[config.mk]
export PLATFORM = ihp-sg13g2
export DESIGN_NAME = int_to_float
export DESIGN_NICKNAME = d
export VERILOG_FILES = /design/src/rtl/int_to_float_pkg.sv /design/src/rtl/int_to_float_rne_round.sv /design/src/rtl/int_to_float.sv
export SDC_FILE = /design/constraint.sdc
export NUM_CORES = 1
export LEC_CHECK = 0
export ABC_AREA = 1
export BUFFER_PORTS_ARGS = -buffer_cell sg13g2_buf_1
export CELL_PAD_IN_SITES_DETAIL_PLACEMENT = 1
export CELL_PAD_IN_SITES_GLOBAL_PLACEMENT = 2
export CORE_ASPECT_RATIO = 1.2
export CORE_UTILIZATION = 30
export CTS_BUF_LIST = sg13g2_buf_16
export CTS_CLUSTER_SIZE = 6
export DETAILED_ROUTE_END_ITERATION = 10
export HOLD_SLACK_MARGIN = 0.06
export PLACE_DENSITY = 0.69
export SLEW_MARGIN = 10
export SYNTH_ARGS = -nofsm -noshare
export SYNTH_HDL_FRONTEND = slang
export SYNTH_HIERARCHICAL = 1
export SYNTH_SLANG_ARGS = --single-unit
export TNS_END_PERCENT = 5
[constraint.sdc]
create_clock -name clk -period 2.87 [get_ports clk]
set_input_delay 0.1435 -clock clk [delete_from_list [all_inputs] [get_ports clk]]
set_output_delay 0.1435 -clock clk [all_outputs]
set_load 0.01 [all_outputs]
[src/rtl/int_to_float_pkg.sv]
// Shared definitions for the integer-to-float converter and the float datapath
// it feeds: state encoding, exponent constants and IEEE754 field widths.
package int_to_float_pkg;

  typedef enum logic [1:0] {
    ST_IDLE  = 2'b00,
    ST_NORM  = 2'b01,
    ST_ROUND = 2'b10
  } state_t;

  localparam int SIGN_W = 1;
  localparam int EXP_W  = 8;
  localparam int MANT_W = 23;

  localparam logic [EXP_W-1:0] EXP_BIAS      = 8'd127;
  // Exponent of a 32-bit magnitude whose MSB sits at bit 31.
  localparam logic [EXP_W-1:0] EXP_INT32_TOP = EXP_BIAS + 8'd31;

endpackage

[src/rtl/int_to_float_rne_round.sv]
// Round-to-nearest-even of a normalized 32-bit magnitude (MSB at bit 31)
// down to a 23-bit fraction, bumping the exponent on mantissa carry-out.
module rne_round
  import int_to_float_pkg::*;
(
  input  logic [31:0]       mag,
  input  logic [EXP_W-1:0]  biased_exp,
  output logic [MANT_W-1:0] mant,
  output logic [EXP_W-1:0]  round_exp
);

  logic        lsb;
  logic        guard;
  logic        sticky;
  logic        round_up;
  logic [23:0] m24;

  assign lsb      = mag[8];
  assign guard    = mag[7];
  assign sticky   = |mag[6:0];
  assign round_up = guard & (sticky | lsb);

  // Sum includes the hidden bit; with a normalized input a carry-out of the
  // fraction wraps the hidden bit to 0, which is the exponent-bump condition.
  assign m24       = mag[31:8] + {23'd0, round_up};
  assign mant      = m24[MANT_W-1:0];
  assign round_exp = biased_exp + {{(EXP_W-1){1'b0}}, ~m24[23]};

endmodule

[src/rtl/int_to_float.sv]
// Multi-cycle 32-bit integer to IEEE754 single converter: one-bit-per-cycle
// normalization followed by a single round-to-nearest-even step.
module int_to_float
  import int_to_float_pkg::*;
#(
  parameter logic SIGNED = 1'b1
) (
  input  logic        clk,
  input  logic        rst,
  input  logic        start,
  input  logic [31:0] A,
  output logic        busy,
  output logic        valid,
  output logic [31:0] result
);

  state_t            state_reg, state_next;
  logic [31:0]       mag_reg, mag_next;
  logic [EXP_W-1:0]  exp_reg, exp_next;
  logic              sign_reg, sign_next;
  logic              valid_reg, valid_next;
  logic [31:0]       result_reg, result_next;

  logic              in_sign;
  logic [31:0]       in_mag;
  logic [MANT_W-1:0] rnd_mant;
  logic [EXP_W-1:0]  rnd_exp;

  // Two's-complement negation in 32 bits: -2^31 maps onto 0x80000000.
  assign in_sign = SIGNED & A[31];
  assign in_mag  = in_sign ? (~A + 32'd1) : A;

  rne_round u_rne_round (
    .mag        (mag_reg),
    .biased_exp (exp_reg),
    .mant       (rnd_mant),
    .round_exp  (rnd_exp)
  );

  always_comb begin
    state_next  = state_reg;
    mag_next    = mag_reg;
    exp_next    = exp_reg;
    sign_next   = sign_reg;
    valid_next  = 1'b0;
    result_next = result_reg;
    case (state_reg)
      ST_IDLE: begin
        if (start) begin
          if (A == 32'd0) begin
            result_next = 32'd0;
            valid_next  = 1'b1;
          end else begin
            sign_next  = in_sign;
            mag_next   = in_mag;
            exp_next   = EXP_INT32_TOP;
            // The MSB test looks at the value being loaded, so an already
            // normalized magnitude spends no cycle in NORM.
            state_next = in_mag[31] ? ST_ROUND : ST_NORM;
          end
        end
      end
      ST_NORM: begin
        mag_next = mag_reg << 1;
        exp_next = exp_reg - 8'd1;
        if (mag_reg[30]) begin
          state_next = ST_ROUND;
        end
      end
      ST_ROUND: begin
        result_next = {sign_reg, rnd_exp, rnd_mant};
        valid_next  = 1'b1;
        state_next  = ST_IDLE;
      end
      default: begin
        state_next = ST_IDLE;
      end
    endcase
  end

  always_ff @(posedge clk) begin
    if (rst) begin
      state_reg  <= ST_IDLE;
      mag_reg    <= 32'd0;
      exp_reg    <= '0;
      sign_reg   <= 1'b0;
      valid_reg  <= 1'b0;
      result_reg <= 32'd0;
    end else begin
      state_reg  <= state_next;
      mag_reg    <= mag_next;
      exp_reg    <= exp_next;
      sign_reg   <= sign_next;
      valid_reg  <= valid_next;
      result_reg <= result_next;
    end
  end

  assign busy   = (state_reg != ST_IDLE);
  assign valid  = valid_reg;
  assign result = result_reg;

endmodule

==> run_results.csv, run 1 <==
group,metric,value,unit
run_status,status,"finished with violations",
run_status,violations,"max-fanout violations",
synth,avgSynthCellArea,13.6,um^2
power,p_per_area,300,nW/um^2
floorplanning,tap_cells,0,
worst_setup_path,worstSetupPathType,"flip-flop to flip-flop",
worst_setup_path,crit_buf_inv,1,
min_path,holdCritStartpoint,"rst",
synth,ys_seq_area_share,43.9,%
clock_tree,htree_levels,4,
final_layout,drive_above_1_share,4.93,%
timing,setup_viol,0,
floorplanning,dieHeight,219,um
drt,drcViolationCount,0,
floorplanning,fp-row-count,48,
worst_setup_path,reg2reg_from,"mag_reg[8]",
timing,hold_violations,0,
synth,ys_ff_latch,76,
job,cap_violations,0,
clock_tree,cts_tree,"built",
clock_tree,clk_path_buf_depth,2,
synth,synth_top_area_cell,"dfrbpq_1",
place,place_ws,0.280,ns
final_layout,final_cell_mix,"119 x buf_1, 110 x a21oi_1, 105 x nand2_1",
timing,fmax,0.400,GHz
worst_setup_path,crit_family,"simple AND/OR/NAND/NOR gates",
drt,wire_per_inst,24.3,um
timing,fin_setup_tns,0,ns
place,place_hpwl,16000,um
worst_setup_path,slowest_delay,0.23,ns
timing,rsz0062_at_grt,"no",
floorplanning,start_util,30.5,%
synth,synth_warnings,4,
global_routing,grt-ovfl-total,0,
synth,syn_area,8480,um^2
worst_setup_path,end_kind,"flip-flop",
clock_tree,cts_sinks,76,
floorplanning,dieArea,41300,um^2
worst_setup_path,cp_slowest_cell,"dfrbpq_1",
worst_setup_path,arrival,2.59,ns
drt,via_per_inst,5.51,
timing,slew_headroom,81.4,%
global_routing,grt_max_degree,17,
drt,num_vias,4468,
timing,tightest_slew,0.467,ns
final_layout,antenna_cells,0,
global_routing,antenna_found_initial,0,
clock_tree,cts_resized,0,
clock_tree,clk_pin_slew,0.02,ns
worst_setup_path,critical_path_required,2.96,ns
place,port-buffer-count,68,
final_layout,seq_area,3720,um^2
worst_setup_path,startpoint_type,"flip-flop",
synth,synth_top_area_share,43.9,%
timing,slew_violations,0,
worst_setup_path,cp_max_fo,5,
worst_setup_path,cp_common_cell,"nor3_2",
floorplanning,die_w,189,um
timing,fin_worst_skew,0.00664,ns
synth,synthDistinctLibCells,30,
drt,ant_nets,0,
timing,min_period,2.50,ns
clock_tree,numCtsBuffers,17,
synth,synth-main-ff-cell,"dfrbpq_1",
floorplanning,core_region_area,27800,um^2
global_routing,grt_pass1_wl,31300,um
drt,drtPass1Iterations,4,
final_layout,final_common_cell,"buf_1",
worst_setup_path,crit_chain,"nor2_2 > nand2_2 > nor2_2 > nor3_2 > nand4_1 > nor3_2 > nand4_1 > buf_4 > nor3_2 > nand3_1 > nor3_2 > nand3_1 > nand2_2 > nand4_1 > nor3_2 > nand3_1 > nand2_1 > nand2_1 > nand2_1 > a21oi_1",
timing,setup_ws,0.368,ns
synth,netlist_top_cells_area,"dfrbpq_1 44%, a21oi_1 12%, nand2_1 9.0%, o21ai_1 6.2%, nor2_1 4.0%",
timing,timing.final.crit_share,87.2,%
timing,drv_fanout,1,
worst_setup_path,critPathLaunch,"mag_reg[8]",
clock_tree,cts_root_buffer,"buf_16",
global_routing,grt_pass1_vias,4843,
drt,first_iter_violations,154,
drt,totalWireLength,19700,um
final_layout,area_delta_synth_final,23.4,%
final_layout,fin_nets,844,
final_layout,nFillCells,2093,
place,gp_congestion,0.508,
min_path,min_path_type,"primary input to flip-flop",
synth,syn_inst,623,
final_layout,multiInputGateArea,4180,um^2
power,vdd_drop_max,0.00603,V
floorplanning,num_io_pins,69,
clock_tree,clock_latency,0.21,ns
power,power.leakage,1.04,uW
global_routing,track_usage,6.53,%
cells by family (layout without fill, tap and decap cells):
family                 count (synthesis)  count (layout)  share of synthesized area [%]
AND/OR/NAND/NOR                      252             252                           25.1
XOR/XNOR                              22              22                           3.76
buffers and inverters                 86             199                           6.78
other                                  1              76                         0.0856
flip-flops                            76              76                           43.9
AO/OA/AOI/OAI                        186             186                           20.4
per-layer routing:
layer   up-vias  track usage [%]  wire, um
Metal1     2438                -         -
Metal2     1992             17.3     11300
Metal3       38             9.75      8210
Metal4        0                0       128
Metal5        -                0         0
layout make-up:
type | count | share of cell area [%]
tie | 76 | 5.27
clock buffer | 17 | 7.37
timing repair buffer | 124 | 8.79
inverter | 54 | 2.88
clock inverter | 4 | 0.208
multi-input combinational | 460 | 39.9
sequential | 76 | 35.6
worst reg2reg max path: stages, from the launching register on:
cell and delay (ns):
dfrbpq_1 0.23, nor2_2 0.06, nand2_2 0.04, nor2_2 0.04, nor3_2 0.11, nand4_1 0.16
nor3_2 0.18, nand4_1 0.16, buf_4 0.12, nor3_2 0.09, nand3_1 0.14, nor3_2 0.11
nand3_1 0.11, nand2_2 0.08, nand4_1 0.20, nor3_2 0.22, nand3_1 0.14, nand2_1 0.06
nand2_1 0.05, nand2_1 0.04, a21oi_1 0.06
path summary, 6_finish.rpt:
path | to | slack [ns] | cells past startpoint
worst min-delay path | result[14] | 0.16 | 2
worst max register to register | result[30] | 0.37 | 20
worst max-delay path | result[30] | 0.37 | 20
worst min register to register | result[13] | 0.29 | 2
through the flow:
stage | std cells | total power, uW | hold WS (ns) | instance area (um^2) | utilization [%]
after floorplan | 698 | 1810 | 0.272 | 9030 | -
after global placement | 789 | 1910 | 0.287 | 9660 | 34.8
after detailed placement | 789 | 1920 | 0.291 | 9660 | 34.8
after CTS | 810 | 3160 | 0.156 | 10500 | 37.6
after global routing | 811 | 3250 | 0.166 | 10500 | 37.7
final | 811 | 3130 | 0.156 | 10500 | 37.7
cells in the mapped netlist, types with 5 or more instances:
library cell  number
o21ai_1           58
buf_2              7
a22oi_1           13
inv_1             52
nor2_1            47
nor2b_1           15
buf_1             21
nor3_2             7
xor2_1            10
and3_1             6
dfrbpq_1          76
nand2_1          105
nand4_1           11
xnor2_1           12
nor3_1            18
nand3_1           15
nor2_2             5
and2_1             6
nand2b_1           9
a21oi_1          110
power by group:
group | internal (uW) | switching, uW
registers | 1530 | 49.1
clock network | 858 | 368
logic | 117 | 211
what timing repair did:
action,in CTS,in global routing
setup endpoints to repair,0,1
setup buffers,0,1
hold buffers,0,0
(Power assumes the default switching activity.)
==> inputs of run 2 (changes only) <==
--- a/config.mk
+++ b/config.mk
@@ -7,6 +7,7 @@
 export LEC_CHECK = 0
 export ABC_AREA = 1
 export BUFFER_PORTS_ARGS = -buffer_cell sg13g2_buf_1
+export CAP_MARGIN = 40
 export CELL_PAD_IN_SITES_DETAIL_PLACEMENT = 1
 export CELL_PAD_IN_SITES_GLOBAL_PLACEMENT = 2
 export CORE_ASPECT_RATIO = 1.2
@@ -15,7 +16,7 @@
 export CTS_CLUSTER_SIZE = 6
 export DETAILED_ROUTE_END_ITERATION = 10
 export HOLD_SLACK_MARGIN = 0.06
-export PLACE_DENSITY = 0.69
+export PLACE_DENSITY_LB_ADDON = 0.3
 export SLEW_MARGIN = 10
 export SYNTH_ARGS = -nofsm -noshare
 export SYNTH_HDL_FRONTEND = slang
==> run 2 against run 1 <==
Effect of this change:
- the run still ends with max-fanout violations unresolved
- critical path depth did not move
- sequential power hardly changed
- critical endpoint unchanged
- total power decreased by 0.37%
- cell count up 0.12%
- clock skew increased by 0.0030 ns
==> run_results.csv, run 2 (synthesis results as in run 1) <==
group,metric,value,unit
worst_setup_path,crit_chain,"nor2_2 > nand2_2 > nor2_2 > nor3_2 > nand4_1 > nor3_2 > nand4_1 > buf_4 > nor3_2 > nand3_1 > nor3_2 > nand3_1 > nand2_2 > nand4_1 > nor3_2 > nand3_1 > nand2_1 > nand2_1 > nand2_1 > a21oi_1",
place,port-buffer-count,68,
clock_tree,cts_tree,"built",
timing,fin_worst_skew,0.00967,ns
worst_setup_path,startpoint_type,"flip-flop",
place,post_dp_cell_area,9650,um^2
floorplanning,tap_cells,0,
final_layout,final_common_cell,"buf_1",
drt,drtPass1Iterations,4,
timing,slew_headroom,78.4,%
global_routing,antenna_found_initial,0,
clock_tree,htree_levels,4,
power,power.leakage,1.05,uW
global_routing,grt_max_degree,17,
final_layout,drive_above_1_share,4.56,%
worst_setup_path,worstSetupPathType,"flip-flop to flip-flop",
timing,setup_ws,0.387,ns
drt,via_per_inst,5.54,
final_layout,fin_nets,845,
final_layout,final_cell_mix,"123 x buf_1, 110 x a21oi_1, 105 x nand2_1",
place,place_hpwl,15900,um
worst_setup_path,end_kind,"flip-flop",
final_layout,nFillCells,2082,
floorplanning,dieArea,41300,um^2
drt,drcViolationCount,0,
global_routing,globalRoutemetal4Util,0.0218,%
power,vdd_drop_max,0.00487,V
final_layout,finalInstanceArea,10500,um^2
floorplanning,start_util,30.5,%
worst_setup_path,cp_common_cell,"nor3_2",
timing,timing.final.crit_share,86.5,%
clock_tree,post-cts-setup-buffers,0,
worst_setup_path,reg2reg_to,"result[30]",
worst_setup_path,endpoint,"result[30]",
worst_setup_path,arrival,2.58,ns
min_path,min_path_type,"primary input to flip-flop",
global_routing,grt_pass1_vias,4885,
drt,ant_nets,0,
worst_setup_path,slowest_delay,0.22,ns
global_routing,busiest_layer,"Metal2",
final_layout,area_delta_synth_final,23.3,%
timing,min_period,2.48,ns
drt,wire_per_inst,24.0,um
global_routing,grt_pass1_wl,31300,um
clock_tree,ctsHoldBuffers,0,
floorplanning,die_w,189,um
clock_tree,cts_sinks,76,
final_layout,antenna_cells,0,
global_routing,gr-usage-metal3,9.75,%
floorplanning,num_io_pins,69,
worst_setup_path,r2r_slack,0.39,ns
place,gp_congestion,0.501,
floorplanning,fp-row-count,48,
floorplanning,core_region_area,27800,um^2
timing,tightest_slew,0.541,ns
worst_setup_path,reg2reg_from,"mag_reg[8]",
clock_tree,clk_pin_slew,0.02,ns
clock_tree,clk_path_buf_depth,2,
job,cap_violations,0,
global_routing,grt_util_metal2,17.0,%
place,place_ws,0.278,ns
timing,drv_fanout,1,
worst_setup_path,critical_path_required,2.97,ns
worst_setup_path,cp_max_fo,5,
timing,hold_violations,0,
timing,fmax,0.403,GHz
clock_tree,cts_resized,0,
global_routing,grt-ovfl-total,0,
run_status,violations,"max-fanout violations",
timing,setup_viol,0,
timing,rsz0062_at_grt,"no",
drt,totalWireLength,19500,um
global_routing,track_usage,6.47,%
worst_setup_path,reg2regPathDepth,20,
floorplanning,dieHeight,219,um
drt,num_vias,4496,
clock_tree,clock_latency,0.22,ns
worst_setup_path,cp_slowest_cell,"dfrbpq_1",
timing,slew_violations,0,
timing,fin_setup_tns,0,ns
worst_setup_path,critPathLaunch,"mag_reg[8]",
drt,first_iter_violations,185,
power,p_per_area,299,nW/um^2
run_status,status,"finished with violations",
clock_tree,cts_root_buffer,"buf_16",
clock_tree,numCtsBuffers,17,
[run 2: worst max-delay path, delay by kind of cell, from the launching register on]
kind / cells / cell delay, ns
compound gates: 1 / 0.06
buf+inv: 1 / 0.12
flops: 1 / 0.22
simple gates: 18 / 1.98
[run 2: where the power goes]
| part | switching, uW | internal [uW] |
|---|---|---|
| registers | 48.7 | 1530 |
| logic | 209 | 115 |
| clock network | 361 | 857 |
| total | 619 | 2500 |
[run 2: worst min path at each step]
stage / cells past startpoint / slack [ns] / endpoint / from
2_1_floorplan: 2 / 0.27 / mag_reg[0] / A[0]
3_3_place_gp: 2 / 0.29 / result[12] / result[12]
3_5_place_dp: 2 / 0.29 / result[5] / result[5]
4_1_cts: 3 / 0.18 / sign_reg / A[31]
5_1_grt: 3 / 0.19 / mag_reg[0] / A[0]
6_report: 3 / 0.18 / sign_reg / A[31]
[run 2: final cells by class]
| type | count | area [um^2] | area share [%] |
|---|---|---|---|
| tie | 76 | 552 | 5.27 |
| inverter | 54 | 301 | 2.88 |
| multi-input combinational | 460 | 4180 | 39.9 |
| clock inverter | 4 | 21.8 | 0.208 |
| clock buffer | 17 | 771 | 7.37 |
| sequential | 76 | 3720 | 35.6 |
| timing repair buffer | 125 | 916 | 8.76 |
[run 2: per-layer routing]
metal	up-vias	routed length, um
Metal3	35	8150
Metal4	0	125
Metal1	2457	-
Metal2	2004	11200
Metal5	-	0
[run 2: stage by stage]
| step | hold WS [ns] | util, % | cells | power, uW |
|---|---|---|---|---|
| 2_1_floorplan | 0.272 | - | 698 | 1810 |
| 5_1_grt | 0.191 | 37.7 | 812 | 3250 |
| 6_report | 0.177 | 37.7 | 812 | 3120 |
| 3_3_place_gp | 0.290 | 34.7 | 789 | 1910 |
| 4_1_cts | 0.177 | 37.6 | 810 | 3150 |
| 3_5_place_dp | 0.292 | 34.7 | 789 | 1920 |
==> inputs of run 3 (changes only) <==
==> constraint.sdc (replaced) <==
create_clock -name clk -period 2.87 [get_ports clk]
set_input_delay 0.574 -clock clk [delete_from_list [all_inputs] [get_ports clk]]
set_output_delay 0.574 -clock clk [all_outputs]
set_load 0.01 [all_outputs]
==> run 3 against run 2 <==
Effect of this change:
- the flow still finishes with violations (max-fanout violations)
- maximum frequency increased by 3.5%
- global-route usage is 0.13 points lower
- via count shrank 0.73%
- register-to-register slack better by 0.08 ns
- clock-buffer cell count unchanged
- critical path type unchanged
- critical endpoint unchanged
- largest cell class unchanged
==> run_results.csv, run 3 (synthesis results as in run 1) <==
group,metric,value,unit
run_status,status,"finished with violations",
run_status,violations,"max-fanout violations",
job,cap_violations,0,
drt,totalWireLength,19200,um
final_layout,area_delta_synth_final,23.3,%
drt,wire_per_inst,23.6,um
place,port-buffer-count,68,
clock_tree,numCtsBuffers,17,
power,power.leakage,1.04,uW
worst_setup_path,crit_chain,"nor2_2 > nand2_2 > nor2_2 > nor3_2 > nand4_1 > nor3_2 > nand4_1 > nor3_2 > nand3_1 > nor3_2 > nand3_1 > nand2_2 > nand4_1 > nor3_2 > nand3_1 > nand2_1 > nand2_1 > nand2_1 > a21oi_1",
timing,timing.final.crit_share,83.6,%
drt,drcViolationCount,0,
place,place_hpwl,15600,um
worst_setup_path,cp_slowest_cell,"dfrbpq_1",
timing,setup_viol,0,
drt,metal4_length,386,um
floorplanning,num_io_pins,69,
timing,fmax,0.417,GHz
global_routing,grt_max_degree,17,
clock_tree,cts_tree,"built",
final_layout,fin_nets,845,
place,gp_congestion,0.495,
global_routing,grt-ovfl-total,0,
final_layout,antenna_cells,0,
worst_setup_path,cp_common_cell,"nor3_2",
clock_tree,clk_pin_slew,0.02,ns
power,vdd_drop_max,0.00479,V
worst_setup_path,crit_family,"simple AND/OR/NAND/NOR gates",
timing,tightest_slew,0.469,ns
floorplanning,start_util,30.5,%
final_layout,final_common_cell,"buf_1",
global_routing,grt_pass1_wl,30500,um
timing,slew_violations,0,
worst_setup_path,startpoint_type,"flip-flop",
timing,slew_headroom,81.3,%
clock_tree,cts_sinks,76,
global_routing,grt_pass1_vias,4818,
clock_tree,cts_root_buffer,"buf_16",
worst_setup_path,worstSetupPathType,"flip-flop to flip-flop",
clock_tree,htree_levels,4,
drt,via_per_inst,5.50,
worst_setup_path,r2r_slack,0.47,ns
worst_setup_path,crit_buf_inv,0,
power,fin_total_pwr,3130,uW
clock_tree,clk_path_buf_depth,2,
clock_tree,post-cts-setup-buffers,0,
clock_tree,ctsHoldBuffers,0,
drt,metal2Wirelength,10700,um
final_layout,drive_above_1_share,4.43,%
timing,fin_worst_skew,0.0113,ns
floorplanning,core_region_area,27800,um^2
power,p_per_area,299,nW/um^2
worst_setup_path,arrival,2.49,ns
worst_setup_path,end_kind,"flip-flop",
floorplanning,dieArea,41300,um^2
worst_setup_path,slowest_delay,0.22,ns
final_layout,final_cell_mix,"124 x buf_1, 110 x a21oi_1, 105 x nand2_1",
floorplanning,dieHeight,219,um
clock_tree,cts_resized,0,
clock_tree,clock_latency,0.22,ns
min_path,min_path_type,"flip-flop to flip-flop",
drt,drtPass1Iterations,4,
worst_setup_path,critical_path_required,2.96,ns
timing,drv_fanout,1,
timing,hold_violations,0,
timing,fin_setup_tns,0,ns
timing,rsz0062_at_grt,"no",
floorplanning,fp-row-count,48,
drt,wl_metal3,8100,um
drt,num_vias,4463,
drt,ant_nets,0,
floorplanning,die_w,189,um
worst_setup_path,cp_max_fo,5,
global_routing,antenna_found_initial,0,
drt,first_iter_violations,187,
timing,min_period,2.40,ns
global_routing,track_usage,6.34,%
floorplanning,tap_cells,0,
## run 3: path summary, 6_finish.rpt
check                  start          to  depth (start not counted)
setup reg to reg  mag_reg[8]  result[30]                         19
hold / removal    result[28]  result[28]                          2
hold reg to reg   result[28]  result[28]                          2
setup / recovery  mag_reg[8]  result[30]                         19
## run 3: worst reg2reg max path: cells and delay by family (launching register included)
| kind | cells | stage delay, ns |
|---|---|---|
| compound gates | 1 | 0.06 |
| flops | 1 | 0.22 |
| simple gates | 18 | 1.98 |
## run 3: layer usage
layer   GRT usage, %  part of all wire (%)  up-vias
Metal5             0                     0        -
Metal4        0.0653                   2.0        0
Metal3          9.50                    42       56
Metal2          16.7                    56     1954
Metal1             -                     -     2453
## run 3: power breakdown
part	switching, uW	total, uW	internal (uW)
registers	49.5	1580	1530
logic	205	320	115
clock network	368	1230	857
## run 3: final cells by class
class / count / area (um^2)
sequential: 76 / 3720
inverter: 54 / 301
fill: 2099 / 17300
tie: 76 / 552
clock buffer: 17 / 771
multi-input combinational: 460 / 4180
clock inverter: 4 / 21.8
timing repair buffer: 125 / 909
## run 3: through the flow
stage | area, um^2 | cells | worst slack [ns] | utilization [%] | hold WS (ns)
finish | 10500 | 812 | 0.470 | 37.6 | 0.295
detailed placement | 9660 | 791 | 0.295 | 34.8 | 0.291
CTS | 10500 | 812 | 0.407 | 37.6 | 0.299
global placement | 9660 | 791 | 0.399 | 34.8 | 0.288
floorplan | 9030 | 698 | 0.359 | - | 0.285
global route | 10500 | 812 | 0.134 | 37.6 | 0.311
